==> src/rtl/vga_timing_gen_if.sv <==
// rtl/vga_timing_gen_if.sv - raster timing bundle between the generator and its renderers
interface vga_timing_gen_if;
  logic       pix_en;
  logic [9:0] DrawX;
  logic [9:0] DrawY;
  logic       blank;
  logic       hs;
  logic       vs;
  logic       line_start;
  logic       frame_start;
  logic [7:0] frame_count;

  modport master (
    input  pix_en,
    output DrawX, DrawY, blank, hs, vs, line_start, frame_start, frame_count
  );

  modport slave (
    output pix_en,
    input  DrawX, DrawY, blank, hs, vs, line_start, frame_start, frame_count
  );
endinterface

==> src/rtl/vga_timing_gen.sv <==
// rtl/vga_timing_gen.sv - VGA raster counters, blanking, delayed sync and frame markers
module vga_timing_gen #(
  parameter int H_ACTIVE   = 640,
  parameter int H_FP       = 16,
  parameter int H_SYNC     = 96,
  parameter int H_BP       = 48,
  parameter int V_ACTIVE   = 480,
  parameter int V_FP       = 10,
  parameter int V_SYNC     = 2,
  parameter int V_BP       = 33,
  parameter int SYNC_DELAY = 1
) (
  input  logic             vga_clk,
  input  logic             reset_n,
  vga_timing_gen_if.master vga
);

  localparam int H_TOTAL = H_ACTIVE + H_FP + H_SYNC + H_BP;
  localparam int V_TOTAL = V_ACTIVE + V_FP + V_SYNC + V_BP;

  localparam logic [9:0] H_MAX        = 10'(H_TOTAL - 1);
  localparam logic [9:0] V_MAX        = 10'(V_TOTAL - 1);
  localparam logic [9:0] H_FP_START   = 10'(H_ACTIVE);
  localparam logic [9:0] H_SYNC_START = 10'(H_ACTIVE + H_FP);
  localparam logic [9:0] H_BP_START   = 10'(H_ACTIVE + H_FP + H_SYNC);
  localparam logic [9:0] V_ACT_END    = 10'(V_ACTIVE);
  localparam logic [9:0] V_SYNC_START = 10'(V_ACTIVE + V_FP);
  localparam logic [9:0] V_SYNC_END   = 10'(V_ACTIVE + V_FP + V_SYNC);

  typedef enum logic [1:0] {
    REG_ACTIVE,
    REG_FRONT,
    REG_SYNC,
    REG_BACK
  } h_region_t;

  logic [9:0] hc;
  logic [9:0] vc;
  logic [7:0] frame_cnt;
  h_region_t  h_region;
  logic       hs_raw;
  logic       vs_raw;
  logic       hs_out;
  logic       vs_out;

  always_ff @(posedge vga_clk or negedge reset_n) begin
    if (!reset_n) begin
      hc        <= '0;
      vc        <= '0;
      frame_cnt <= '0;
    end else if (vga.pix_en) begin
      if (hc == H_MAX) begin
        hc <= '0;
        if (vc == V_MAX) begin
          vc        <= '0;
          frame_cnt <= frame_cnt + 8'd1;
        end else begin
          vc <= vc + 10'd1;
        end
      end else begin
        hc <= hc + 10'd1;
      end
    end
  end

  // Line region is a pure decode of hc, so it can never disagree with the counter.
  always_comb begin
    h_region = REG_ACTIVE;
    if (hc >= H_BP_START) begin
      h_region = REG_BACK;
    end else if (hc >= H_SYNC_START) begin
      h_region = REG_SYNC;
    end else if (hc >= H_FP_START) begin
      h_region = REG_FRONT;
    end
  end

  assign hs_raw = (h_region != REG_SYNC);
  assign vs_raw = !((vc >= V_SYNC_START) && (vc < V_SYNC_END));

  generate
    if (SYNC_DELAY == 0) begin : g_no_delay
      assign hs_out = hs_raw;
      assign vs_out = vs_raw;
    end else begin : g_delay
      logic [SYNC_DELAY-1:0] hs_pipe;
      logic [SYNC_DELAY-1:0] vs_pipe;

      // Stages reset to inactive so a reset mid-pulse never leaks a truncated sync.
      always_ff @(posedge vga_clk or negedge reset_n) begin
        if (!reset_n) begin
          hs_pipe <= '1;
          vs_pipe <= '1;
        end else if (vga.pix_en) begin
          hs_pipe <= SYNC_DELAY'({hs_pipe, hs_raw});
          vs_pipe <= SYNC_DELAY'({vs_pipe, vs_raw});
        end
      end

      assign hs_out = hs_pipe[SYNC_DELAY-1];
      assign vs_out = vs_pipe[SYNC_DELAY-1];
    end
  endgenerate

  assign vga.DrawX       = hc;
  assign vga.DrawY       = vc;
  assign vga.blank       = (h_region == REG_ACTIVE) && (vc < V_ACT_END);
  assign vga.hs          = hs_out;
  assign vga.vs          = vs_out;
  assign vga.line_start  = (hc == 10'd0);
  assign vga.frame_start = (hc == 10'd0) && (vc == 10'd0);
  assign vga.frame_count = frame_cnt;

endmodule

==> src/flat_wrapper.sv <==
// flat-port wrapper written by rule: the top's interface ports become plain ports
module vga_timing_gen_flat 
#(
  parameter int H_ACTIVE   = 640,
  parameter int H_FP       = 16,
  parameter int H_SYNC     = 96,
  parameter int H_BP       = 48,
  parameter int V_ACTIVE   = 480,
  parameter int V_FP       = 10,
  parameter int V_SYNC     = 2,
  parameter int V_BP       = 33,
  parameter int SYNC_DELAY = 1
)
  (vga_clk, reset_n, vga_pix_en, vga_DrawX, vga_DrawY, vga_blank, vga_hs, vga_vs, vga_line_start, vga_frame_start, vga_frame_count);
  vga_timing_gen_if vga_i ();
  input  logic vga_clk;
  input  logic reset_n;
  input wire logic [$bits(vga_i.pix_en)-1:0] vga_pix_en;
  output wire logic [$bits(vga_i.DrawX)-1:0] vga_DrawX;
  output wire logic [$bits(vga_i.DrawY)-1:0] vga_DrawY;
  output wire logic [$bits(vga_i.blank)-1:0] vga_blank;
  output wire logic [$bits(vga_i.hs)-1:0] vga_hs;
  output wire logic [$bits(vga_i.vs)-1:0] vga_vs;
  output wire logic [$bits(vga_i.line_start)-1:0] vga_line_start;
  output wire logic [$bits(vga_i.frame_start)-1:0] vga_frame_start;
  output wire logic [$bits(vga_i.frame_count)-1:0] vga_frame_count;
  assign vga_i.pix_en = vga_pix_en;
  assign vga_DrawX = vga_i.DrawX;
  assign vga_DrawY = vga_i.DrawY;
  assign vga_blank = vga_i.blank;
  assign vga_hs = vga_i.hs;
  assign vga_vs = vga_i.vs;
  assign vga_line_start = vga_i.line_start;
  assign vga_frame_start = vga_i.frame_start;
  assign vga_frame_count = vga_i.frame_count;
  vga_timing_gen #(.H_ACTIVE(H_ACTIVE), .H_FP(H_FP), .H_SYNC(H_SYNC), .H_BP(H_BP), .V_ACTIVE(V_ACTIVE), .V_FP(V_FP), .V_SYNC(V_SYNC), .V_BP(V_BP), .SYNC_DELAY(SYNC_DELAY)) u_core (.vga_clk(vga_clk), .reset_n(reset_n), .vga(vga_i));
endmodule
==> config.mk <==
export PLATFORM = asap7
export DESIGN_NAME = vga_timing_gen_flat
export DESIGN_NICKNAME = d
export VERILOG_FILES = /design/src/rtl/vga_timing_gen_if.sv /design/src/rtl/vga_timing_gen.sv /design/src/flat_wrapper.sv
export SDC_FILE = /design/constraint.sdc
export NUM_CORES = 1
export LEC_CHECK = 0
export ABC_AREA = 1
export BUFFER_PORTS_ARGS = -buffer_cell BUFx4_ASAP7_75t_R
export CORE_ASPECT_RATIO = 0.5
export CORE_UTILIZATION = 45
export CORNER = BC
export CTS_BUF_LIST = BUFx8_ASAP7_75t_R
export DETAILED_ROUTE_END_ITERATION = 10
export HOLD_SLACK_MARGIN = 10.0
export PLACE_DENSITY = 0.7
export SKIP_CTS_REPAIR_TIMING = 1
export SYNTH_ARGS = -nofsm -noshare
export SYNTH_HDL_FRONTEND = slang
export SYNTH_SLANG_ARGS = --single-unit
export TNS_END_PERCENT = 5
==> constraint.sdc <==
# times in ps, capacitances in fF
create_clock -name vga_clk -period 176 [get_ports vga_clk]
set_input_delay 35.2 -clock vga_clk [delete_from_list [all_inputs] [get_ports vga_clk]]
set_output_delay 35.2 -clock vga_clk [all_outputs]
set_load 1 [all_outputs]
==> asap7_excerpts/config.mk <==
# Some lines of asap7/config.mk
# The design's config.mk overrides what is set with ?=.
export DONT_USE_CELLS          = *x1p*_ASAP7* *xp*_ASAP7*
export DONT_USE_CELLS          += SDF* ICG*
export IO_PLACER_H             ?= M4
export IO_PLACER_V             ?= M5
export MIN_ROUTING_LAYER       ?= M2
export MIN_CLK_ROUTING_LAYER   ?= M4
export MAX_ROUTING_LAYER       ?= M7
==> asap7_excerpts/tech.lef <==
# Some lines of asap7/lef/asap7_tech_1x_201209.lef
LAYER M1
  TYPE ROUTING ;
  DIRECTION VERTICAL ;
  PITCH 0.036 ;
  WIDTH 0.018 ;
END M1
LAYER M2
  TYPE ROUTING ;
  DIRECTION HORIZONTAL ;
  WIDTH 0.018 ;
  PITCH 0.045 0.036 ;
END M2
LAYER M3
  TYPE ROUTING ;
  DIRECTION VERTICAL ;
  PITCH 0.036 ;
  WIDTH 0.018 ;
END M3
LAYER M4
  TYPE ROUTING ;
  DIRECTION HORIZONTAL ;
  PITCH 0.048 ;
  WIDTH 0.024 ;
END M4
LAYER M5
  TYPE ROUTING ;
  DIRECTION VERTICAL ;
  PITCH 0.048 ;
  WIDTH 0.024 ;
END M5
LAYER M6
  TYPE ROUTING ;
  DIRECTION HORIZONTAL ;
  PITCH 0.064 ;
  WIDTH 0.032 ;
END M6
LAYER M7
  TYPE ROUTING ;
  DIRECTION VERTICAL ;
  PITCH 0.064 ;
  WIDTH 0.032 ;
  TYPE ROUTING ;
  DIRECTION VERTICAL ;
END M7
# Some lines of asap7/lef/asap7sc7p5t_28_R_1x_220121a.lef
SITE asap7sc7p5t
  CLASS CORE ;
  SIZE 0.054 BY 0.270 ;
END asap7sc7p5t
==> asap7_excerpts/setRC.tcl <==
# Some lines of asap7/setRC.tcl
# Resistance in kohm and capacitance in fF, per um of wire. Final timing uses extracted values instead.
set_layer_rc -layer M2 -resistance 4.62311E-02 -capacitance 1.84542E-01
set_layer_rc -layer M3 -resistance 3.63251E-02 -capacitance 1.53955E-01
set_layer_rc -layer M4 -resistance 2.03083E-02 -capacitance 1.89434E-01
set_layer_rc -layer M5 -resistance 1.93005E-02 -capacitance 1.71593E-01
set_layer_rc -layer M6 -resistance 1.18619E-02 -capacitance 1.76146E-01
set_layer_rc -layer M7 -resistance 1.25311E-02 -capacitance 1.47030E-01
set_wire_rc -signal -resistance 3.23151E-02 -capacitance 1.73323E-01
set_wire_rc -clock -resistance 5.13971E-02 -capacitance 1.44549E-01
==> asap7_excerpts/cells.lib <==
/* An excerpt, not the whole library; the values are those that the flow read. Cells: for some kinds
   of gate, the type with the most instances after synthesis. Some cells of the worst setup path
   after layout are included. Some of that path's arcs have their delay table, in full. Further
   tables are examples, with their first few index points only. All files have the units and
   conditions of the first. Everything else is left out. */
/* asap7/lib/NLDM/asap7sc7p5t_INVBUF_RVT_FF_nldm_220122.lib.gz */
library (asap7sc7p5t_INVBUF_RVT_FF_nldm_211120) {
  delay_model : table_lookup;
  capacitive_load_unit (1,ff);
  leakage_power_unit : "1pW";
  time_unit : "1ps";
  voltage_unit : "1V";
  nom_temperature : 0;
  nom_voltage : 0.77;
  operating_conditions (PVT_0P77V_0C) {
    process : 1;
    temperature : 0;
    voltage : 0.77;
  }
  cell (INVx1_ASAP7_75t_R) {
    area : 0.04374;
    leakage_power () {
      value : 32.6162;
    }
    pin (Y) {
      direction : output;
      function : "!A";
    }
    pin (A) {
      direction : input;
      capacitance : 0.683716;
    }
  }
}
/* asap7/lib/NLDM/asap7sc7p5t_SIMPLE_RVT_FF_nldm_211120.lib.gz */
library (asap7sc7p5t_SIMPLE_RVT_FF_nldm_250407) {
  lu_table_template (delay_template_7x7) {
    variable_1 : input_net_transition;
    variable_2 : total_output_net_capacitance;
  }
  cell (AND2x2_ASAP7_75t_R) {
    area : 0.08748;
    pin (Y) {
      direction : output;
      function : "(A * B)";
      timing () {
        related_pin : "B";
        timing_sense : positive_unate;
        timing_type : combinational;
        cell_rise (delay_template_7x7) {
          index_1 ("5, 10, 20, 40, 80, 160, 320");
          index_2 ("1.44, 2.88, 5.76, 11.52, 23.04, 46.08, 92.16");
          values ( \
            "14.5526, 17.064, 21.3821, 29.3052, 44.6323, 75.0805, 135.871", \
            "16.0074, 18.5079, 22.8394, 30.7643, 46.0984, 76.553, 137.348", \
            "18.674, 21.1732, 25.5252, 33.439, 48.7714, 79.2408, 140.036", \
            "22.2, 24.7497, 29.1523, 37.1895, 52.5519, 83.0027, 143.811", \
            "26.787, 29.3834, 33.8191, 41.8233, 57.2419, 87.7866, 148.593", \
            "32.2677, 35.0826, 39.6322, 47.6557, 62.9111, 93.4601, 154.605", \
            "38.3376, 41.5458, 46.4652, 54.6509, 69.957, 100.328, 161.188" \
          );
        }
      }
    }
    pin (A) {
      direction : input;
      capacitance : 0.565527;
    }
    pin (B) {
      direction : input;
      capacitance : 0.577011;
    }
  }
  cell (NAND2x1_ASAP7_75t_R) {
    area : 0.08748;
    cell_leakage_power : 73.0228;
    leakage_power () {
      value : 73.0228;
    }
    pin (Y) {
      direction : output;
      function : "(!A) + (!B)";
    }
    pin (A) {
      direction : input;
      capacitance : 1.07898;
    }
    pin (B) {
      direction : input;
      capacitance : 1.08055;
    }
  }
  cell (NOR2x1_ASAP7_75t_R) {
    area : 0.08748;
    cell_leakage_power : 45.8729;
    leakage_power () {
      value : 45.8729;
    }
    pin (Y) {
      direction : output;
      function : "(!A * !B)";
    }
    pin (A) {
      direction : input;
      capacitance : 1.08944;
    }
    pin (B) {
      direction : input;
      capacitance : 1.10419;
    }
  }
}
/* asap7/lib/NLDM/asap7sc7p5t_SEQ_RVT_FF_nldm_220123.lib */
library (asap7sc7p5t_SEQ_RVT_FF_nldm_220123) {
  lu_table_template (delay_template_7x7) {
    variable_1 : input_net_transition;
    variable_2 : total_output_net_capacitance;
  }
  power_lut_template (passive_power_template_7x1) {
    variable_1 : input_transition_time;
  }
  cell (DFFASRHQNx1_ASAP7_75t_R) {
    area : 0.37908;
    leakage_power () {
      value : 190.671;
    }
    pin (QN) {
      direction : output;
      function : "IQN";
      timing () {
        related_pin : "CLK";
        timing_sense : non_unate;
        timing_type : rising_edge;
        cell_rise (delay_template_7x7) {
          index_1 ("5, 10, 20, 40, 80, 160, 320");
          index_2 ("0.72, 1.44, 2.88, 5.76, 11.52, 23.04, 46.08");
          values ( \
            "36.9439, 40.4758, 46.3054, 55.9834, 72.4464, 103.23, 163.707", \
            "38.459, 42.001, 47.8334, 57.5094, 74.0094, 104.727, 165.441", \
            "41.1668, 44.7092, 50.5411, 60.2201, 76.7139, 107.432, 168.159", \
            "45.1073, 48.6359, 54.4694, 64.1477, 80.6348, 111.372, 172.001", \
            "50.24, 53.786, 59.6159, 69.2883, 85.7843, 116.456, 177.253", \
            "56.9003, 60.432, 66.263, 75.9417, 92.3965, 123.158, 183.723", \
            "64.9872, 68.507, 74.3301, 83.9773, 100.474, 131.281, 191.669" \
          );
        }
      }
    }
    pin (CLK) {
      direction : input;
      capacitance : 0.503152;
      internal_power () {
        when : "(!D * !RESETN * !SETN * !QN)";
        rise_power (passive_power_template_7x1) {
          index_1 ("5, 10, 20");
          values ( \
            "0.3345, 0.32966, 0.324972" \
          );
        }
      }
    }
    pin (D) {
      direction : input;
      capacitance : 0.623429;
    }
    pin (RESETN) {
      direction : input;
      capacitance : 0.802909;
    }
    pin (SETN) {
      direction : input;
      capacitance : 1.16446;
    }
    ff (IQN,IQNN) {
      clear : "!SETN";
      clocked_on : "CLK";
      next_state : "!D";
      preset : "!RESETN";
    }
  }
}
### Cells and area after synthesis, for the excerpt's cell types

Cells by type:

| library cell | number | area (um^2) |
|---|---|---|
| INVx1 | 40 | 1.750 |
| DFFASRHQNx1 | 30 | 11.372 |
| NOR2x1 | 27 | 2.362 |
| NAND2x1 | 24 | 2.100 |
| AND2x2 | 9 | 0.787 |
| other types (22) | 78 | 10.191 |
| total | 208 | 28.562 |

### Cell delays on the worst setup path of the routed design

Loads are pin plus wire capacitance. Wire resistance can move a delay away from a plain table lookup.

| launch | value |
|---|---|
| kind | flip-flop to output port |
| launch clock arrival | 34.9 ps |

Arcs:

| library cell | arc | transitions | wire delay to the input (ps) | slew at the input (ps) | output load (fF) | cell delay (ps) |
|---|---|---|---|---|---|---|
| DFFASRHQNx1 | CLK->QN | rise->rise | 0.0 | 10.0 | 3.53 | 49.9 |
| AND2x2 | B->Y | rise->rise | 0.2 | 31.8 | 1.55 | 20.9 |
| AND3x1 | A->Y | rise->rise | 0.1 | 9.3 | 1.91 | 21.1 |
| AND5x1 | A->Y | rise->rise | 0.3 | 16.2 | 1.33 | 29.1 |
| BUFx4f | A->Y | rise->rise | 0.1 | 15.7 | 1.19 | 14.0 |

| at the end point | value |
|---|---|
| arrival | 170.8 ps |
| data required time | 140.8 ps |
| slack | -30.0 ps |

==> summary.md <==
| Metric | Value |
|---|---|
| Crit. End Element | `primary output` |
| Worst-margin pin slew | `approximately 61 ps` |
| CTS tree | `built` |
| Power per cell area | `26600 nW/µm²` |
| CTS Root Cell | `BUFx8` |
| Via count | `roughly 2000` |
| Routed wl M3 | `241 µm` |
| Outcome | `finished, violations left` |
| Worst slack, placed | `-1.17 ps` |
| Crit path required time | `141 ps` |
| Die Ht | `about 7.6 µm` |
| Clock buffer count from CTS | `5` |
| Final WS setup | `-30.0 ps` |
| DRT iter0 DRCs | `39` |
| Htree depth | `2` |
| M2 WL | `approximately 220 µm` |
| Fill cells | `~340` |
| First-pass GRT wire length | `slightly below 900 µm` |
| Seq/Total Area, Yosys | `0.398` |
| # rows | `20` |
| Netlist cell types | `27` |
| Initial Util | `0.471` |
| M4 WL | `~32 µm` |
| Final min period | `about 200 ps` |
| Synth warn | `1` |
| Nets | `roughly 320` |
| Worst Path Arrival | `171 ps` |
| Highest Clock Rate | `between 4 and 5 GHz` |
| Core ar. | `between 60 and 70 µm²` |
| Slew headroom | `0.810` |
| Synth Register Bits | `30` |
| Startpoint types | `flip-flop` |
| GRT Overall Usage | `0.0673` |
| Failing checks | `setup timing` |
| Final setup violation count | `11` |
| Antenna viol nets, final | `0` |
| Pin count of the biggest net entering global routing | `31` |
| CTS max path bufs | `2` |
| Cell Area, Placed | `~37 µm²` |
| Area delta synth->final | `36.2%` |
| Antenna cell count | `0` |
| Mapped Cells | `208` |
| Avg Cell Area, Syn | `about 0.14 µm²` |
| I/O pin cnt | `36` |
| Routability cong. | `around 0.56` |
| Aggregate routed wire length | `514 µm` |
| Die ar. | `101 µm²` |
| # DRC | `0` |
| Crit Path Max Fanout | `3` |
| Final HPWL DP | `about 410 µm` |
| Fraction of layout instances using a drive strength above 1 | `0.383` |
| Fin crit share | `1.17` |
| Clk slew on worst S/H paths | `10 ps` |
| Design area | `between 30 and 40 µm²` |
| Clk sinks | `30` |
| Die width | `13.3 µm` |
| RSZ-0062 raised after global routing | `yes` |
| HP Class | `primary input to async pin` |
| P_leak | `between 20 and 30 nW` |
| Post-synthesis cell area | `28.6 µm²` |
| Worst Clk Skew | `~1.8 ps` |
| Grt total ovfl | `0` |
| Setup TNS | `-106 ps` |
| Drt pass-1 iters | `3` |
| Hold WS | `just under 10 ps` |
| Crit path kind | `flip-flop to primary output` |
| Buffers added on ports | `35` |
| Vias/cell | `approximately 5.6` |
| Clk Latency, worst-skew pair | `35 ps` |
| VDD IR max | `around 11 mV` |
| Vias in the first global route | `between 1500 and 2000` |
| Fin. Hold Viols | `0` |
| WL/cell | `about 1.5 µm` |
| Final Slew Violations | `0` |
| Max_cap viols | `0` |
## per-layer routing
| layer | GRT usage | share of wire | vias up |
|---|---|---|---|
| M7 | 0 | 0 | - |
| M6 | 0 | 0 | 0 |
| M5 | 0.0264 | 0.045 | 0 |
| M4 | 0.0221 | 0.062 | 30 |
| M3 | 0.129 | 0.47 | 70 |
| M2 | 0.153 | 0.42 | 1062 |
| M1 | - | - | 813 |
## critical path, cell delays in order, from the launching register on
cell and delay, ps:
DFFASRHQNx1 50, AND2x2 21, AND3x1 21, AND5x1 29, BUFx4f 14
## kinds of logic (layout without fill, tap and decap cells)
logic type	Yosys count	after routing	share of synthesized area
DFF	30	30	0.398
xor gates and xnor gates	11	11	0.0623
buffers and inverters	45	121	0.0761
other	1	30	0.00153
AOI/OAI and AO/OA	24	24	0.0960
and+or+nand+nor	97	97	0.366
## worst paths after layout
kind,from,endpoint,slack (ps),cells after the start
worst min register to register,u_core.vga.frame_count[4],u_core.vga.frame_count[4],40,1
worst max-delay path,u_core.vga.DrawX[0],vga_frame_start,-30,4
max in group asynchronous,reset_n,u_core.vga.vs,136,1
worst min-delay path,reset_n,u_core.vga.DrawX[4],10,1
min in group vga_clk,vga_pix_en,u_core.vga.DrawX[1],29,3
worst max register to register,u_core.vga.DrawX[4],u_core.vga.frame_count[1],-7,9
## cells in the final DEF (no fill, tap or decap), drive strengths merged, types with 9 or more instances in the layout
master / n
XOR2: 10
NAND2: 29
TIEHI: 30
INV: 43
AOI21: 9
NOR2: 32
DFFASRHQN: 30
BUF: 78
NAND3: 9
AND2: 9
## area by class of cell
| cell class | instances | area (µm²) | share of cell area |
|---|---|---|---|
| Inverter | 43 | 2.04 | 0.0525 |
| Timing Repair Buffer | 72 | 6.98 | 0.180 |
| Clock buffer | 6 | 1.05 | 0.0270 |
| Tie cell | 30 | 1.31 | 0.0337 |
| Tap cell | 40 | 1.17 | 0.0300 |
| Multi-Input combinational cell | 132 | 15.0 | 0.385 |
| Sequential cell | 30 | 11.4 | 0.292 |
## sequential cells by signal, indices dropped and copies added (netlist names)
| signal | cells |
|---|---|
| u_core.vga.hs | 1 |
| u_core.vga.vs | 1 |
| u_core.vga.DrawX | 10 |
| u_core.vga.DrawY | 10 |
| u_core.vga.frame_count | 8 |
## stage by stage
step | instances | utilization | power (mW)
6_report | 353 | 0.641 | 1.03
3_5_place_dp | 342 | 0.614 | 0.774
5_1_grt | 353 | 0.641 | 1.07
3_3_place_gp | 342 | 0.614 | 0.771
4_1_cts | 348 | 0.632 | 1.01
2_1_floorplan | 237 | - | 0.593
## where the power goes
group,internal [mW],leakage [nW],switching (mW)
registers,0.286,3.61,0.0428
logic,0.254,22.4,0.212
clock network,0.154,0.913,0.0856
total,0.694,26.9,0.340
## cell usage after synthesis
master       instances  area (µm²)
AND2x2               9       0.787
INVx4                1      0.0875
AOI22x1              2       0.292
NOR2x2               5       0.729
XOR2x1               1       0.175
OA21x2               4       0.408
AOI21x1              9        1.05
INVx2                2       0.117
NOR3x1               5       0.802
XNOR2x2              1       0.160
DFFASRHQNx1         30        11.4
NAND3x1              7        1.12
AND5x1               1       0.117
NOR2x1              27        2.36
BUFx6f               1       0.146
NAND2x2              5       0.729
BUFx2                1      0.0729
AND3x1               7       0.612
INVx1               40        1.75
TIEHIx1              1      0.0437
AO21x1               2       0.175
AND4x1               3       0.306
NAND3x2              2       0.583
OAI21x1              7       0.816
XOR2x2               9        1.44
NAND2x1             24        2.10
OR4x1                2       0.204
Power figures use the tool's default switching activity.
